## config.mk

```make
export PLATFORM = asap7
export DESIGN_NAME = ce_tile_scheduler
export DESIGN_NICKNAME = d
export VERILOG_FILES = /design/src/rtl/gemm_pkg.sv /design/src/rtl/ce_slot_tracker.sv /design/src/rtl/ce_tile_scheduler.sv
export SDC_FILE = /design/constraint.sdc
export NUM_CORES = 1
export LEC_CHECK = 0
export BUFFER_PORTS_ARGS = -buffer_cell BUFx2_ASAP7_75t_R
export CORE_MARGIN = 0.75
export CORE_UTILIZATION = 29
export CORNER = TC
export DETAILED_ROUTE_END_ITERATION = 8
export PLACE_DENSITY_LB_ADDON = 0.15
export SYNTH_ARGS = -nofsm -noshare
export SYNTH_HDL_FRONTEND = slang
export SYNTH_SLANG_ARGS = --single-unit
export TNS_END_PERCENT = 5
```

## constraint.sdc

```tcl
# times in ps, capacitances in fF
create_clock -name i_clk -period 1003 [get_ports i_clk]
set_input_delay 0 -clock i_clk [delete_from_list [all_inputs] [get_ports i_clk]]
set_output_delay 0 -clock i_clk [all_outputs]
set_load 1 [all_outputs]
```

## src/rtl/gemm_pkg.sv

```systemverilog
// Shared types for the GEMM command path: command kinds, per-engine tile
// parameters, scheduler FSM states and a small popcount helper.
package gemm_pkg;

  localparam int TILE_PARAMS_W = 59;

  typedef enum logic {
    CMD_TILE = 1'b0,
    CMD_WAIT = 1'b1
  } cmd_type_e;

  typedef struct packed {
    logic [15:0] left_addr;
    logic [15:0] right_addr;
    logic [7:0]  left_len;
    logic [7:0]  right_len;
    logic [7:0]  vec_len;
    logic        left_4b;
    logic        right_4b;
    logic        loop_left;
  } tile_params_t;

  typedef enum logic [1:0] {
    ST_READY    = 2'd0,
    ST_DISPATCH = 2'd1,
    ST_BARRIER  = 2'd2
  } sched_state_e;

  // Number of set bits in a vector of up to 16 engines.
  function automatic logic [4:0] popcount16(input logic [15:0] v);
    logic [4:0] cnt;
    cnt = 5'd0;
    for (int i = 0; i < 16; i++) begin
      cnt = cnt + {4'd0, v[i]};
    end
    return cnt;
  endfunction

endpackage

```

## src/rtl/ce_slot_tracker.sv

```systemverilog
// Per-engine bookkeeping: busy flag, held tile parameters, hang watchdog
// and its sticky timeout flag.
module ce_slot_tracker
  import gemm_pkg::*;
#(
  parameter int TIMEOUT_CYCLES = 2**20
) (
  input  logic         i_clk,
  input  logic         i_reset_n,
  input  logic         issue,
  input  tile_params_t issue_params,
  input  logic         done,
  input  logic         err_clear,
  output logic         busy,
  output tile_params_t params,
  output logic         timeout
);

  localparam int WD_W = $clog2(TIMEOUT_CYCLES + 1);
  localparam logic [WD_W-1:0] WD_MAX = WD_W'(TIMEOUT_CYCLES);

  logic [WD_W-1:0] wd_r;
  logic            wd_hit_s;

  // The watchdog reaches its limit on this edge.
  always_comb begin
    wd_hit_s = 1'b0;
    if (busy && !issue && (wd_r != WD_MAX)) begin
      wd_hit_s = ((wd_r + WD_W'(1)) == WD_MAX);
    end else begin
      wd_hit_s = 1'b0;
    end
  end

  // Busy is set by an issue and cleared only by the engine's done pulse.
  always_ff @(posedge i_clk or negedge i_reset_n) begin
    if (!i_reset_n) begin
      busy <= 1'b0;
    end else if (issue) begin
      busy <= 1'b1;
    end else if (done) begin
      busy <= 1'b0;
    end
  end

  // Parameters stay stable from one issue to the next.
  always_ff @(posedge i_clk or negedge i_reset_n) begin
    if (!i_reset_n) begin
      params <= '0;
    end else if (issue) begin
      params <= issue_params;
    end
  end

  // Watchdog restarts on issue, counts busy cycles and saturates at the limit.
  always_ff @(posedge i_clk or negedge i_reset_n) begin
    if (!i_reset_n) begin
      wd_r <= '0;
    end else if (issue) begin
      wd_r <= '0;
    end else if (busy && (wd_r != WD_MAX)) begin
      wd_r <= wd_r + WD_W'(1);
    end
  end

  // Sticky timeout; a new hit takes priority over a clear in the same cycle.
  always_ff @(posedge i_clk or negedge i_reset_n) begin
    if (!i_reset_n) begin
      timeout <= 1'b0;
    end else if (wd_hit_s) begin
      timeout <= 1'b1;
    end else if (err_clear) begin
      timeout <= 1'b0;
    end
  end

endmodule

```

## src/rtl/ce_tile_scheduler.sv

```systemverilog
// Schedules TILE and WAIT commands onto NUM_CE compute engines, with busy
// tracking, barrier waits, error flags and debug counters.
module ce_tile_scheduler
  import gemm_pkg::*;
#(
  parameter int NUM_CE         = 4,
  parameter int TIMEOUT_CYCLES = 2**20,
  parameter int CEW            = (NUM_CE > 1) ? $clog2(NUM_CE) : 1
) (
  input  logic                            i_clk,
  input  logic                            i_reset_n,
  input  logic                            i_cmd_valid,
  output logic                            o_cmd_ready,
  input  logic                            i_cmd_type,
  input  logic [CEW-1:0]                  i_cmd_ce_id,
  input  logic [NUM_CE-1:0]               i_cmd_wait_mask,
  input  logic [15:0]                     i_cmd_left_addr,
  input  logic [15:0]                     i_cmd_right_addr,
  input  logic [7:0]                      i_cmd_left_ugd_len,
  input  logic [7:0]                      i_cmd_right_ugd_len,
  input  logic [7:0]                      i_cmd_vec_len,
  input  logic                            i_cmd_left_man_4b,
  input  logic                            i_cmd_right_man_4b,
  input  logic                            i_cmd_main_loop_over_left,
  output logic [NUM_CE-1:0]               o_ce_tile_en,
  output logic [NUM_CE*TILE_PARAMS_W-1:0] o_ce_params,
  input  logic [NUM_CE-1:0]               i_ce_tile_done,
  output logic                            o_barrier_done,
  output logic [NUM_CE-1:0]               o_ce_busy,
  output logic [NUM_CE-1:0]               o_ce_timeout,
  output logic                            o_err_spurious_done,
  input  logic                            i_err_clear,
  output logic [15:0]                     o_tiles_issued,
  output logic [15:0]                     o_tiles_done
);

  localparam logic [CEW:0] NUM_CE_W = (CEW+1)'(NUM_CE);

  sched_state_e  state_r, state_s;
  logic          ready_r, barrier_r, spurious_r;
  logic [NUM_CE-1:0] tile_en_r, issue_s, busy_s, timeout_s, done_ok_s, mask_r;
  logic [CEW-1:0] id_r;
  tile_params_t  cmd_params_r, in_params_s;
  tile_params_t  params_s [NUM_CE];
  logic          accept_s, barrier_s, bad_id_s, spurious_evt_s;
  logic [15:0]   issued_r, done_cnt_r;

  assign in_params_s = '{left_addr: i_cmd_left_addr, right_addr: i_cmd_right_addr,
                         left_len: i_cmd_left_ugd_len, right_len: i_cmd_right_ugd_len,
                         vec_len: i_cmd_vec_len, left_4b: i_cmd_left_man_4b,
                         right_4b: i_cmd_right_man_4b, loop_left: i_cmd_main_loop_over_left};

  // Next-state and one-cycle event decode for the command FSM.
  always_comb begin
    state_s   = state_r;
    accept_s  = 1'b0;
    barrier_s = 1'b0;
    bad_id_s  = 1'b0;
    issue_s   = '0;
    case (state_r)
      ST_READY: begin
        if (i_cmd_valid && ready_r) begin
          accept_s = 1'b1;
          if (cmd_type_e'(i_cmd_type) == CMD_WAIT) begin
            state_s = ST_BARRIER;
          end else if ({1'b0, i_cmd_ce_id} < NUM_CE_W) begin
            state_s = ST_DISPATCH;
          end else begin
            bad_id_s = 1'b1;
          end
        end else begin
          state_s = ST_READY;
        end
      end
      ST_DISPATCH: begin
        if (!busy_s[id_r]) begin
          issue_s[id_r] = 1'b1;
          state_s       = ST_READY;
        end else begin
          state_s = ST_DISPATCH;
        end
      end
      ST_BARRIER: begin
        if ((busy_s & mask_r) == '0) begin
          barrier_s = 1'b1;
          state_s   = ST_READY;
        end else begin
          state_s = ST_BARRIER;
        end
      end
      default: state_s = ST_READY;
    endcase
  end

  assign done_ok_s      = i_ce_tile_done & busy_s;
  assign spurious_evt_s = (|(i_ce_tile_done & ~busy_s)) | bad_id_s;

  // FSM state plus registered ready, tile-enable and barrier pulses.
  always_ff @(posedge i_clk or negedge i_reset_n) begin
    if (!i_reset_n) begin
      state_r   <= ST_READY;
      ready_r   <= 1'b0;
      tile_en_r <= '0;
      barrier_r <= 1'b0;
    end else begin
      state_r   <= state_s;
      ready_r   <= (state_s == ST_READY);
      tile_en_r <= issue_s;
      barrier_r <= barrier_s;
    end
  end

  // Capture the accepted command for the dispatch and barrier states.
  always_ff @(posedge i_clk or negedge i_reset_n) begin
    if (!i_reset_n) begin
      id_r         <= '0;
      mask_r       <= '0;
      cmd_params_r <= '0;
    end else if (accept_s) begin
      id_r         <= i_cmd_ce_id;
      mask_r       <= i_cmd_wait_mask;
      cmd_params_r <= in_params_s;
    end
  end

  // Wrapping debug counters; simultaneous dones add their popcount.
  always_ff @(posedge i_clk or negedge i_reset_n) begin
    if (!i_reset_n) begin
      issued_r   <= 16'd0;
      done_cnt_r <= 16'd0;
    end else begin
      issued_r   <= issued_r + ((|issue_s) ? 16'd1 : 16'd0);
      done_cnt_r <= done_cnt_r + {11'd0, popcount16(16'(done_ok_s))};
    end
  end

  // Sticky spurious-done / bad-target flag; a new event beats a clear.
  always_ff @(posedge i_clk or negedge i_reset_n) begin
    if (!i_reset_n) begin
      spurious_r <= 1'b0;
    end else if (spurious_evt_s) begin
      spurious_r <= 1'b1;
    end else if (i_err_clear) begin
      spurious_r <= 1'b0;
    end
  end

  for (genvar k = 0; k < NUM_CE; k++) begin : g_slot
    ce_slot_tracker #(.TIMEOUT_CYCLES(TIMEOUT_CYCLES)) u_slot (
      .i_clk        (i_clk),
      .i_reset_n    (i_reset_n),
      .issue        (issue_s[k]),
      .issue_params (cmd_params_r),
      .done         (i_ce_tile_done[k]),
      .err_clear    (i_err_clear),
      .busy         (busy_s[k]),
      .params       (params_s[k]),
      .timeout      (timeout_s[k])
    );
    assign o_ce_params[k*TILE_PARAMS_W +: TILE_PARAMS_W] = params_s[k];
  end

  assign o_cmd_ready         = ready_r;
  assign o_ce_tile_en        = tile_en_r;
  assign o_barrier_done      = barrier_r;
  assign o_ce_busy           = busy_s;
  assign o_ce_timeout        = timeout_s;
  assign o_err_spurious_done = spurious_r;
  assign o_tiles_issued      = issued_r;
  assign o_tiles_done        = done_cnt_r;

endmodule
```

## Word-level counts from Yosys, hierarchy flattened

Cells that the tools add are included.

- Reductions and logical operators: 36
- Divide/modulo/power cells: 0
- $lt $le $gt $ge: 2
- Shift-type cells: 0
- Multiply operators: 0
- Mux-type cells: 42
- $add $sub $neg: 9
- Eq/ne operators: 10
- Bitwise logic cells: 4

Operators with widths:

| cell | number |
|---|---|
| 2-to-1 mux 21 bit | 8 |
| adder 21 x 1 -> 21 bit (second input constant) | 4 |
| == test 21 bit (second input constant) | 4 |
| inequality test 21 bit (second input constant) | 4 |
| 2-to-1 mux 1 bit | 26 |
| nonzero test 2 bit | 13 |
| adder 16 x 1 -> 16 bit | 1 |
| adder 16 x 4 -> 16 bit | 1 |
| logical AND 1 bit | 14 |
| bitwise AND 4 bit | 3 |
| 2-to-1 mux 4 bit | 2 |
| OR reduction 4 bit | 2 |
| 2-to-1 mux 2 bit | 3 |
| one-hot mux 2 bit (3 select lines) | 1 |
| adder 3 x 1 -> 4 bit | 1 |
| logical NOT 1 bit | 4 |
| logical NOT 2 bit | 2 |
| logical NOT 4 bit | 1 |
| NOT 4 bit | 1 |
| adder 2 x 1 -> 3 bit | 1 |
| < comparator 2 x 3 -> 1 bit (second input constant) | 1 |
| adder 1 x 1 -> 2 bit | 1 |
| binary-select mux 1 bit (select 2 bit) | 1 |
| demux 1 bit (select 2 bit) | 1 |
| other kinds (3) | 3 |

- Memories kept: 0
- Register bits: 434
- Memory bits (writable): 0
- Latch bits: 0
- Bits in read-only memories: 0

## Longest topological paths before layout

Gate-level depths: netlist (run 1).

- Word-level depth: 11
- Mapped depth: 13

## Hierarchy

A second synthesis (run 1) with hierarchy kept.

- Cell total of the unflattened synthesis: 1896
- Area, all modules: 283.260 µm²

By module, submodules not included:

| module | cells each | sequential area each (µm²) | area each (µm²) | instances |
|---|---|---|---|---|
| ce_slot_tracker | 356 | 31.085 | 53.246 | 4 |
| ce_tile_scheduler | 472 | 40.182 | 70.276 | 1 |

## Worst setup path before layout (run 1)

Ideal clock, no wire load.

- Path type: register to register
- From: reg g_slot[0].u_slot.busy
- To: reg done_cnt_r[15], in the netlist o_tiles_done[15]
- Cell stages (with the launch flop): 14
- Buffers on the path: 1
- Data required time: 978.4 ps
- Setup slack: 444.6 ps
- Data arrival time: 533.8 ps
- Clock period less this slack: 558.4 ps
- Library setup time: 24.6 ps
- Path through: DFFASRHQNx1 BUFx2 INVx1 NAND2x1 FAx1 FAx1 INVx1 FAx1 OR4x1 OR5x1 OR3x1 OR3x1 OR3x1 XNOR2x1

- Longest elaborated chain between the ends: 5

RTL lines:

| item | RTL line | source |
|---|---|---|
| from (decl) | ce_slot_tracker.sv:14 | `output logic busy,` |
| from (signal assigned) | ce_slot_tracker.sv:38 | `busy <= 1'b0;` |
| from (signal assigned) | ce_slot_tracker.sv:40 | `busy <= 1'b1;` |
| from (signal assigned) | ce_slot_tracker.sv:42 | `busy <= 1'b0;` |
| bitwise AND 4 bit | ce_tile_scheduler.sv:95 | `assign done_ok_s = i_ce_tile_done & busy_s;` |
| adder 1 x 1 -> 2 bit | gemm_pkg.sv:34 | `cnt = cnt + {4'd0, v[i]};` |
| adder 2 x 1 -> 3 bit | gemm_pkg.sv:34 |  |
| adder 3 x 1 -> 4 bit | gemm_pkg.sv:34 |  |
| adder 16 x 4 -> 16 bit | ce_tile_scheduler.sv:133 | `done_cnt_r <= done_cnt_r + {11'd0, popcount16(16'(done_ok_s))};` |
| to (signal assigned) | ce_tile_scheduler.sv:133 |  |
| to (decl) | ce_tile_scheduler.sv:46 | `logic [15:0] issued_r, done_cnt_r;` |

Every way passes these cells.
A chain may end at the register's enable or synchronous reset.

## Final worst setup path (run 1)

Same ends and word-level chain as after synthesis.

==> results_dict.tcl, run 1 <==
set metrics [dict create \
    status "completed" \
    p_sw_share_pct 35.1 \
    routed-via-count 21400 \
    ys_seq_elements 434 \
    insertion_delay_ps 105 \
    timing.hold.ws_ps 6.64 \
    ant_nets 0 \
    rows 117 \
    drt-total-wl_um 7300 \
    yosysSeqAreaShare_pct 56.0 \
    report.final.slew_viol_count 0 \
    yosysTopAreaCell "DFFASRHQNx1" \
    finalSetupViolations 0 \
    critPathLaunchType "flop" \
    grt_usage_pct 7.75 \
    drive_above_1_share_pct 39.5 \
    finalClockSkew_ps 12.2 \
    post-route-period-util_pct 63.0 \
    cts_tree "done" \
    grt_overflow 0 \
    ys_warn_count 1 \
    hold_viol 0 \
    rsz0062_at_grt "false" \
    min_path_type "primary input to flop" \
    setup_tns_ps 0 \
    io_buffers 356 \
    clk_pin_slew_ps 18 \
    dieArea_um2 1110 \
    end_kind "flop" \
    viasPerCell 6.33 \
    dr.pass1.iters 4 \
    start_util_pct 29.2 \
    cts_buffers 27 \
    cts_max_level 1 \
    area_growth_syn_to_layout_pct 29.5 \
    insertedDiodeCount 0 \
    grt_max_degree 110 \
    layout_setup_ws_ps 371 \
    wl_per_cell_um 2.15 \
    synth_ff_type "DFFASRHQNx1" \
    worst-r2r-setup-slack_ps 371 \
    critical_path_class "flop to flop" \
    core_um2 1000 \
    stdcell_count 3387 \
    synth.top_cell.area_share_pct 56.0 \
    placed_cells 2906 \
    avgSynthCellArea_um2 0.149 \
    peakVddDrop_uv 2430 \
    syn-instance-count 1967 \
    p_leak_uw 0.265 \
    dieWidth_um 33.3 \
    dpl.hpwl_um 5010 \
    die_y_um 33.3 \
    drc_errors 0 \
    crit_required_ps 1080 \
    crit_path_max_fanout 10 \
    drtIter0Drc 318 \
    io_pins 357 \
    p_seq_share_pct 41.5 \
    gp_congestion 0.554 \
    yosysMostFrequentCell "DFFASRHQNx1" \
    p_int_uw 1440 \
    relSlewSlack_pct 22.6 \
    tightest_slew_ps 248 \
    clkSinkCount 434 \
    clockPowerShare_pct 17.9 \
    pwr-share-comb_pct 40.6 \
    power_density_nw_per_um2 5840 \
    cap_violations 0 \
    grt_pass1_vias 19500 \
    preCtsSetupSlack_ps 381 \
    net-switching-power_uw 780 \
    worstPathArrival_ps 709 \
    synth_cell_types 36 \
    fin_nets 3150 \
    clockRootBuffer "BUFx8" \
    cts_buffer_depth 3 \
    max_freq_mhz 1580 \
    synth.area.top_cells "DFFASRHQNx1 (56%), OA21x2 (9.5%), NAND2x1 (8.1%), INVx1 (4.7%), BUFx2 (3.8%)" \
    utilization_pct 37.8 \
    syn_area_um2 294 \
    async_flop_share_pct 100 \
    period_needed_ps 632 \
    grt_pass1_wl_um 11100 \
    synth_common_cells "DFFASRHQNx1 (434), INVx1 (318), OA21x2 (274), NAND2x1 (273), BUFx2 (154)" \
]
-- routing by layer --
layer | vias to the layer above | part of all wire (%) | routed length [um] | global-route usage (%)
M7 | - | 0 | 0 | 0
M6 | 0 | 0 | 0 | 0
M5 | 0 | 2.8 | 206 | 1.37
M4 | 235 | 8.7 | 636 | 2.07
M3 | 1049 | 48 | 3480 | 15.6
M2 | 12200 | 41 | 2980 | 18.9
M1 | 7952 | - | - | -
-- flip-flops by register name, summed over array words and instances (netlist names) --
signal                 cells
state_r                    2
mask_r                     4
cmd_params_r              59
o_cmd_ready                1
o_ce_tile_en               4
o_tiles_done              16
o_err_spurious_done        1
o_barrier_done             1
g_slot.u_slot.wd_r        84
g_slot.u_slot.params     236
g_slot.u_slot.busy         4
o_tiles_issued            16
id_r                       2
g_slot.u_slot.timeout      4
-- power groups by stage --
stage | clock network (uW) | logic [uW] | registers (uW)
after floorplan | 0 | 673 | 843
after global placement | 0 | 831 | 936
after detailed placement | 0 | 834 | 936
after CTS | 406 | 912 | 925
after global routing | 422 | 957 | 937
final | 397 | 902 | 922
-- worst max-delay path: stages (launching register included) --
cell,delay (ps)
DFFASRHQNx1,98
INVx1,43
NAND2x1,30
FAx1,69
FAx1,33
INVx1,24
FAx1,44
OR4x1,59
OR5x1,62
OR3x1,44
OR3x1,43
OR3x1,40
XNOR2x1,14
-- metrics by stage --
step / total power (uW) / cell area, um2
2_1_floorplan: 1520 / 313
3_3_place_gp: 1770 / 337
3_5_place_dp: 1770 / 337
4_1_cts: 2240 / 380
5_1_grt: 2320 / 380
6_report: 2220 / 380
-- layout make-up --
cell class | instances | area (um2)
fill | 5041 | 625
sequential | 434 | 165
multi-input combinational | 1056 | 104
timing repair buffer | 800 | 59.4
tie | 434 | 19.0
inverter | 320 | 14.2
clock buffer | 32 | 8.92
tap | 293 | 8.54
clock inverter | 18 | 1.94
-- logic make-up (layout without fill, tap and decap cells) --
family	count (synthesis)	count (layout)	synth area share (%)
simple gates	550	550	16.8
compound gates	477	477	16.9
buf+inv	476	1170	8.66
flops	434	434	56.0
xor+xnor	26	26	1.43
fa+ha+maj	3	3	0.209
other cells	1	434	0.0149
-- cell usage in the layout, fill, tap and decap left out, types with 4 or more instances in the layout --
cell         netlist  layout
BUFx2            154     786
DFFASRHQNx1      434     434
TIEHIx1            1     434
INVx1            318     315
OA21x2           274     274
NAND2x1          273     273
AO21x1           101     101
NOR2x1            80      80
OAI21x1           65      65
OR3x1             58      58
AND3x1            29      29
OR2x2             27      27
OR4x1             26      26
BUFx16f            0      24
AND2x2            23      23
XNOR2x2           21      21
AND4x1            16      16
INVx4              0      12
OR5x1             11      11
AO32x1             9       9
BUFx3              2       8
OA211x2            7       7
AOI21x1            7       7
BUFx8              0       7
BUFx6f             0       5
XOR2x2             4       4
AND5x1             4       4
AO31x2             4       4
INVx5              0       4
-- final timing paths --
check,end,cells past startpoint,startpoint
worst max-delay path,o_tiles_done[15],12,g_slot[0].u_slot.busy
worst min-delay path,cmd_params_r[45],7,i_cmd_left_addr[2]
worst max register to register,o_tiles_done[15],12,g_slot[0].u_slot.busy
worst min register to register,g_slot[3].u_slot.timeout,1,g_slot[3].u_slot.timeout
max in group asynchronous,g_slot[1].u_slot.params[4],8,i_reset_n
min in group asynchronous,g_slot[3].u_slot.wd_r[19],6,i_reset_n
-- repair_timing --
item / CTS / global route
setup buffers: 0 / 0
hold endpoints to repair: 188 / 1
hold buffers: 429 / 1
endpoints found under the setup margin: 0 / 0
(Power assumes the default switching activity.)
==> run 2: changes to the inputs <==
==> constraint.sdc (replaced) <==
# times in ps, capacitances in fF
create_clock -name i_clk -period 646 [get_ports i_clk]
set_input_delay 0 -clock i_clk [delete_from_list [all_inputs] [get_ports i_clk]]
set_output_delay 0 -clock i_clk [all_outputs]
set_load 1 [all_outputs]
==> results_dict.tcl, run 2 (synthesis results as in run 1) <==
set metrics [dict create \
    max_freq_mhz 1770 \
    grt_usage_pct 7.83 \
    hold_viol 0 \
    wl_per_cell_um 2.18 \
    holdBufCountCts 430 \
    critical_path_class "flop to flop" \
    largest_reg_flops 236 \
    clk_pin_slew_ps 17 \
    cts_buffers 27 \
    finalSetupViolations 0 \
    fin_nets 3164 \
    critPathLaunchType "flop" \
    drtIter0Drc 435 \
    cts_setup_buffers 0 \
    cap_violations 0 \
    status "completed" \
    min_path_type "primary input to flop" \
    p_leak_uw 0.268 \
    utilization_pct 38.0 \
    top_regs "g_slot.u_slot.params: 236 flops, g_slot.u_slot.wd_r: 84 flops, cmd_params_r: 59 flops" \
    dieArea_um2 1110 \
    drive_above_1_share_pct 39.7 \
    placed_area_um2 339 \
    viasPerCell 6.37 \
    peakVddDrop_uv 3880 \
    start_util_pct 29.2 \
    rows 117 \
    clockRootBuffer "BUFx8" \
    cts_max_level 1 \
    grt_overflow 0 \
    largest_register "g_slot.u_slot.params" \
    area_growth_syn_to_layout_pct 30.1 \
    crit_required_ps 722 \
    power_density_nw_per_um2 9140 \
    routed-via-count 21600 \
    crit_path_max_fanout 5 \
    cts_tree "done" \
    die_y_um 33.3 \
    layout_common_cells "BUFx2 (787), DFFASRHQNx1 (434), TIEHIx1 (434)" \
    post-route-period-util_pct 87.6 \
    setup_tns_ps 0 \
    fill_cells 5091 \
    dr.pass1.iters 4 \
    period_needed_ps 566 \
    drt-total-wl_um 7410 \
    finalClockSkew_ps 12.0 \
    insertedDiodeCount 0 \
    relSlewSlack_pct 12.5 \
    core_um2 1000 \
    insertion_delay_ps 102 \
    grt_pass1_wl_um 11200 \
    end_kind "flop" \
    dpl.hpwl_um 5110 \
    ant_nets 0 \
    io_pins 357 \
    grt_pass1_vias 20000 \
    tightest_slew_ps 280 \
    clkSinkCount 434 \
    grt_max_degree 103 \
    cts_buffer_depth 3 \
    design_area_um2 382 \
    report.final.slew_viol_count 0 \
    rsz0062_at_grt "false" \
    worstPathArrival_ps 641 \
    gp_congestion 0.553 \
    layout_commonest_cell "BUFx2" \
    io_buffers 356 \
    dieWidth_um 33.3 \
    drc_errors 0 \
]
-- run 2: final cells by class --
cell class | count | area, um2 | share of cell area [%]
Multi-Input combinational cell | 1056 | 104 | 27.1
Tap cell | 293 | 8.54 | 2.24
Inverter | 320 | 14.2 | 3.71
Clock inverter | 10 | 1.20 | 0.313
Tie cell | 434 | 19.0 | 4.97
Clock buffer | 40 | 10.4 | 2.71
Timing Repair Buffer | 814 | 60.5 | 15.8
Sequential cell | 434 | 165 | 43.1
-- run 2: critical path, cell delays in order, from the launching register on --
cell and delay, ps:
DFFASRHQNx1 60, INVx1 25, NAND2x1 24, FAx1 65, FAx1 33, INVx1 23
FAx1 45, OR4x1 59, OR5x1 62, OR3x1 44, OR3x1 43, OR3x1 40
XNOR2x1 14
-- run 2: path summary, 6_finish.rpt --
| path | start | end | slack [ps] | depth (start not counted) |
|---|---|---|---|---|
| setup / recovery | g_slot[0].u_slot.busy | o_tiles_done[15] | 80 | 12 |
| hold / removal | i_cmd_valid | state_r[0] | 5 | 3 |
| setup reg to reg | g_slot[0].u_slot.busy | o_tiles_done[15] | 80 | 12 |
| hold reg to reg | g_slot[1].u_slot.timeout | g_slot[1].u_slot.timeout | 56 | 1 |
| max in group asynchronous | i_reset_n | g_slot[0].u_slot.params[19] | 437 | 7 |
| min in group asynchronous | i_reset_n | g_slot[0].u_slot.wd_r[12] | 11 | 6 |
-- run 2: power by group --
part / total, uW / internal (uW) / switching [uW]
clock network: 646 / 344 / 302
registers: 1430 / 1190 / 240
logic: 1420 / 744 / 671
-- run 2: metal layers --
layer,GRT usage (%),routed length (um),part of all wire (%),up-vias
M7,0,0,0,-
M6,0,0,0,2
M5,1.60,239,3.2,2
M4,2.36,659,8.9,243
M3,15.5,3490,47,1079
M2,18.9,3020,41,12300
M1,-,-,-,7980
-- run 2: metrics by stage --
| stage | worst slack [ps] | hold WS, ps | instances | total power (uW) |
|---|---|---|---|---|
| 2_1_floorplan | 87.6 | -21.2 | 2400 | 2350 |
| 3_3_place_gp | 81.6 | 17.6 | 2921 | 2760 |
| 3_5_place_dp | 82.3 | 17.8 | 2921 | 2760 |
| 4_1_cts | 74.4 | 0.0123 | 3401 | 3530 |
| 5_1_grt | 59.5 | 0.840 | 3401 | 3630 |
| 6_report | 80.4 | 4.95 | 3401 | 3490 |
==> run 3: changes to the inputs <==
--- a/config.mk
+++ b/config.mk
@@ -5,9 +5,10 @@
 export SDC_FILE = /design/constraint.sdc
 export NUM_CORES = 1
 export LEC_CHECK = 0
+export ABC_AREA = 1
 export BUFFER_PORTS_ARGS = -buffer_cell BUFx2_ASAP7_75t_R
 export CORE_MARGIN = 0.75
-export CORE_UTILIZATION = 29
+export CORE_UTILIZATION = 52
 export CORNER = TC
 export DETAILED_ROUTE_END_ITERATION = 8
 export PLACE_DENSITY_LB_ADDON = 0.15
==> results_dict.tcl, run 3 <==
set metrics [dict create \
    grt_pass1_wl_um 11000 \
    layout_common_cells "BUFx2 (724), DFFASRHQNx1 (434), TIEHIx1 (434)" \
    stdcell_count 3360 \
    finalSetupViolations 0 \
    cts_buffers 24 \
    drtIter0Drc 523 \
    critical_path_class "flop to flop" \
    synth_common_cells "DFFASRHQNx1 (434), INVx1 (420), AO21x1 (327), NOR2x1 (222), AND3x1 (177)" \
    cts_max_level 1 \
    relSlewSlack_pct 18.2 \
    core_um2 579 \
    grt_overflow 0 \
    setup_tns_ps 0 \
    insertion_delay_ps 97 \
    rows 89 \
    die_y_um 25.6 \
    max_freq_mhz 1870 \
    crit_family "simple AND/OR/NAND/NOR gates" \
    grt_max_degree 137 \
    tightest_slew_ps 262 \
    peakVddDrop_uv 3230 \
    drc_errors 0 \
    cts_buffer_depth 3 \
    report.final.slew_viol_count 0 \
    syn_area_um2 302 \
    gp_congestion 0.590 \
    ant_nets 0 \
    use_m3_pct 28.1 \
    cts_tree "done" \
    cts_setup_buffers 0 \
    layout_commonest_cell "BUFx2" \
    fill_cells 2891 \
    async_flop_share_pct 100 \
    yosysTopAreaCell "DFFASRHQNx1" \
    rsz0062_at_grt "false" \
    top_regs "g_slot.u_slot.params: 236 flops, g_slot.u_slot.wd_r: 84 flops, cmd_params_r: 59 flops" \
    io_pins 357 \
    hold_viol 0 \
    fin_nets 3243 \
    synth_comb_area_leader "simple AND/OR/NAND/NOR gates" \
    routed-via-count 22700 \
    critPathSlowestCell "DFFASRHQNx1" \
    drive_above_1_share_pct 29.1 \
    yosys.area_share.simple_pct 18.3 \
    path_cells "INVx3 > NAND2x1 > FAx1 > FAx1 > INVx1 > FAx1 > NOR2x1 > NAND2x1 > NOR2x1 > NAND2x1 > NOR2x1 > AND4x1 > NAND2x1 > NOR2x1 > XOR2x2" \
    crit_buf_inv 2 \
    finalClockSkew_ps 10.8 \
    holdBufCountCts 369 \
    drt-total-wl_um 7120 \
    yosysSeqAreaShare_pct 54.5 \
    viasPerCell 6.74 \
    end_kind "flop" \
    dieArea_um2 655 \
    dr.pass1.iters 5 \
    insertedDiodeCount 0 \
    largest_reg_flops 236 \
    grtUsagem2_pct 29.7 \
    critPathLaunchType "flop" \
    synth_ff_type "DFFASRHQNx1" \
    grt_pass1_vias 20700 \
    ys_warn_count 1 \
    synth_compound_area_share_pct 14.6 \
    placed_cells 2949 \
    min_path_type "primary input to flop" \
    clkSinkCount 434 \
    dpl.hpwl_um 4780 \
    synth_cell_types 45 \
    worstPathArrival_ps 610 \
    synthAdderAreaFrac_pct 0.203 \
    crit_path_max_fanout 5 \
    period_needed_ps 534 \
    synth.area.top_cells "DFFASRHQNx1 (54%), AO21x1 (9.5%), NOR2x1 (6.4%), INVx1 (6.1%), AND3x1 (5.1%)" \
    synth_xor_area_share_pct 2.94 \
    syn-instance-count 2080 \
    avgSynthCellArea_um2 0.145 \
    io_buffers 356 \
    ys_seq_elements 434 \
    grt.busiest_layer "M2" \
    cap_violations 0 \
    crit_required_ps 722 \
    grt_usage_pct 13.1 \
    status "completed" \
    area_growth_syn_to_layout_pct 26.4 \
    start_util_pct 52.2 \
    wl_per_cell_um 2.12 \
    cpPeakStageDelay_ps 78 \
    yosysMostFrequentCell "DFFASRHQNx1" \
    power_density_nw_per_um2 8250 \
    clk_pin_slew_ps 24 \
    synth.top_cell.area_share_pct 54.5 \
    clockRootBuffer "BUFx8" \
    p_leak_uw 0.265 \
    use_m4_pct 3.10 \
    largest_register "g_slot.u_slot.params" \
    post-route-period-util_pct 82.6 \
    dieWidth_um 25.6 \
]
==> run 3: final timing paths <==
check / end / startpoint / slack (ps) / cells after the start
max in group asynchronous: g_slot[0].u_slot.wd_r[14] / i_reset_n / 538 / 7
min in group asynchronous: o_tiles_issued[14] / i_reset_n / 8 / 6
min reg2reg: g_slot[3].u_slot.wd_r[20] / g_slot[3].u_slot.wd_r[20] / 59 / 1
max: o_tiles_done[15] / g_slot[2].u_slot.busy / 112 / 15
min: cmd_params_r[22] / i_cmd_left_ugd_len[3] / 4 / 7
max reg2reg: o_tiles_done[15] / g_slot[2].u_slot.busy / 112 / 15
==> run 3: per-stage QoR <==
step / hold WS [ps] / setup slack (ps) / power [uW] / area (um2) / util, %
2_1_floorplan: -21.2 / 152 / 2080 / 321 / -
3_3_place_gp: 15.0 / 116 / 2460 / 345 / 59.6
3_5_place_dp: 15.5 / 117 / 2480 / 345 / 59.6
4_1_cts: 0.204 / 113 / 3150 / 382 / 65.9
5_1_grt: 3.09 / 85.7 / 3250 / 382 / 65.9
6_report: 3.78 / 112 / 3150 / 382 / 65.9
==> run 3: report_power, final <==
group | switching, uW | leakage (uW) | internal [uW]
clock | 280 | 0.0149 | 301
combinational | 672 | 0.180 | 590
sequential | 172 | 0.0699 | 1130
total | 1120 | 0.265 | 2020
==> run 3: tightest hold or removal path, stage by stage <==
cell    delay (ps)
BUFx2           15
BUFx2           17
BUFx2           17
BUFx2           17
BUFx2           17
AO21x1          19
BUFx2           18
==> run 3: cell families after synthesis <==
group	count (synthesis)
AOI/OAI and AO/OA	451
xor gates and xnor gates	55
and+or+nand+nor	587
DFF	434
adders and majority gates	3
buffers and inverters	549
other	1
==> run 3: area by class of cell <==
type / instances / area (um2) / area share [%]
repair buffers: 743 / 54.9 / 14.4
tie cells: 434 / 19.0 / 4.97
clock inverters: 8 / 0.685 / 0.180
multi-input cells: 1096 / 109 / 28.5
well taps: 178 / 5.19 / 1.36
inverters: 433 / 19.2 / 5.04
flip-flops and latches: 434 / 165 / 43.1
clock buffers: 34 / 9.14 / 2.40
==> run 3: layer usage <==
layer	wire length (um)	vias to the layer above
M1	-	8228
M2	2300	12400
M3	3610	1779
M4	942	270
M5	275	0
M6	0	0
M7	0	-
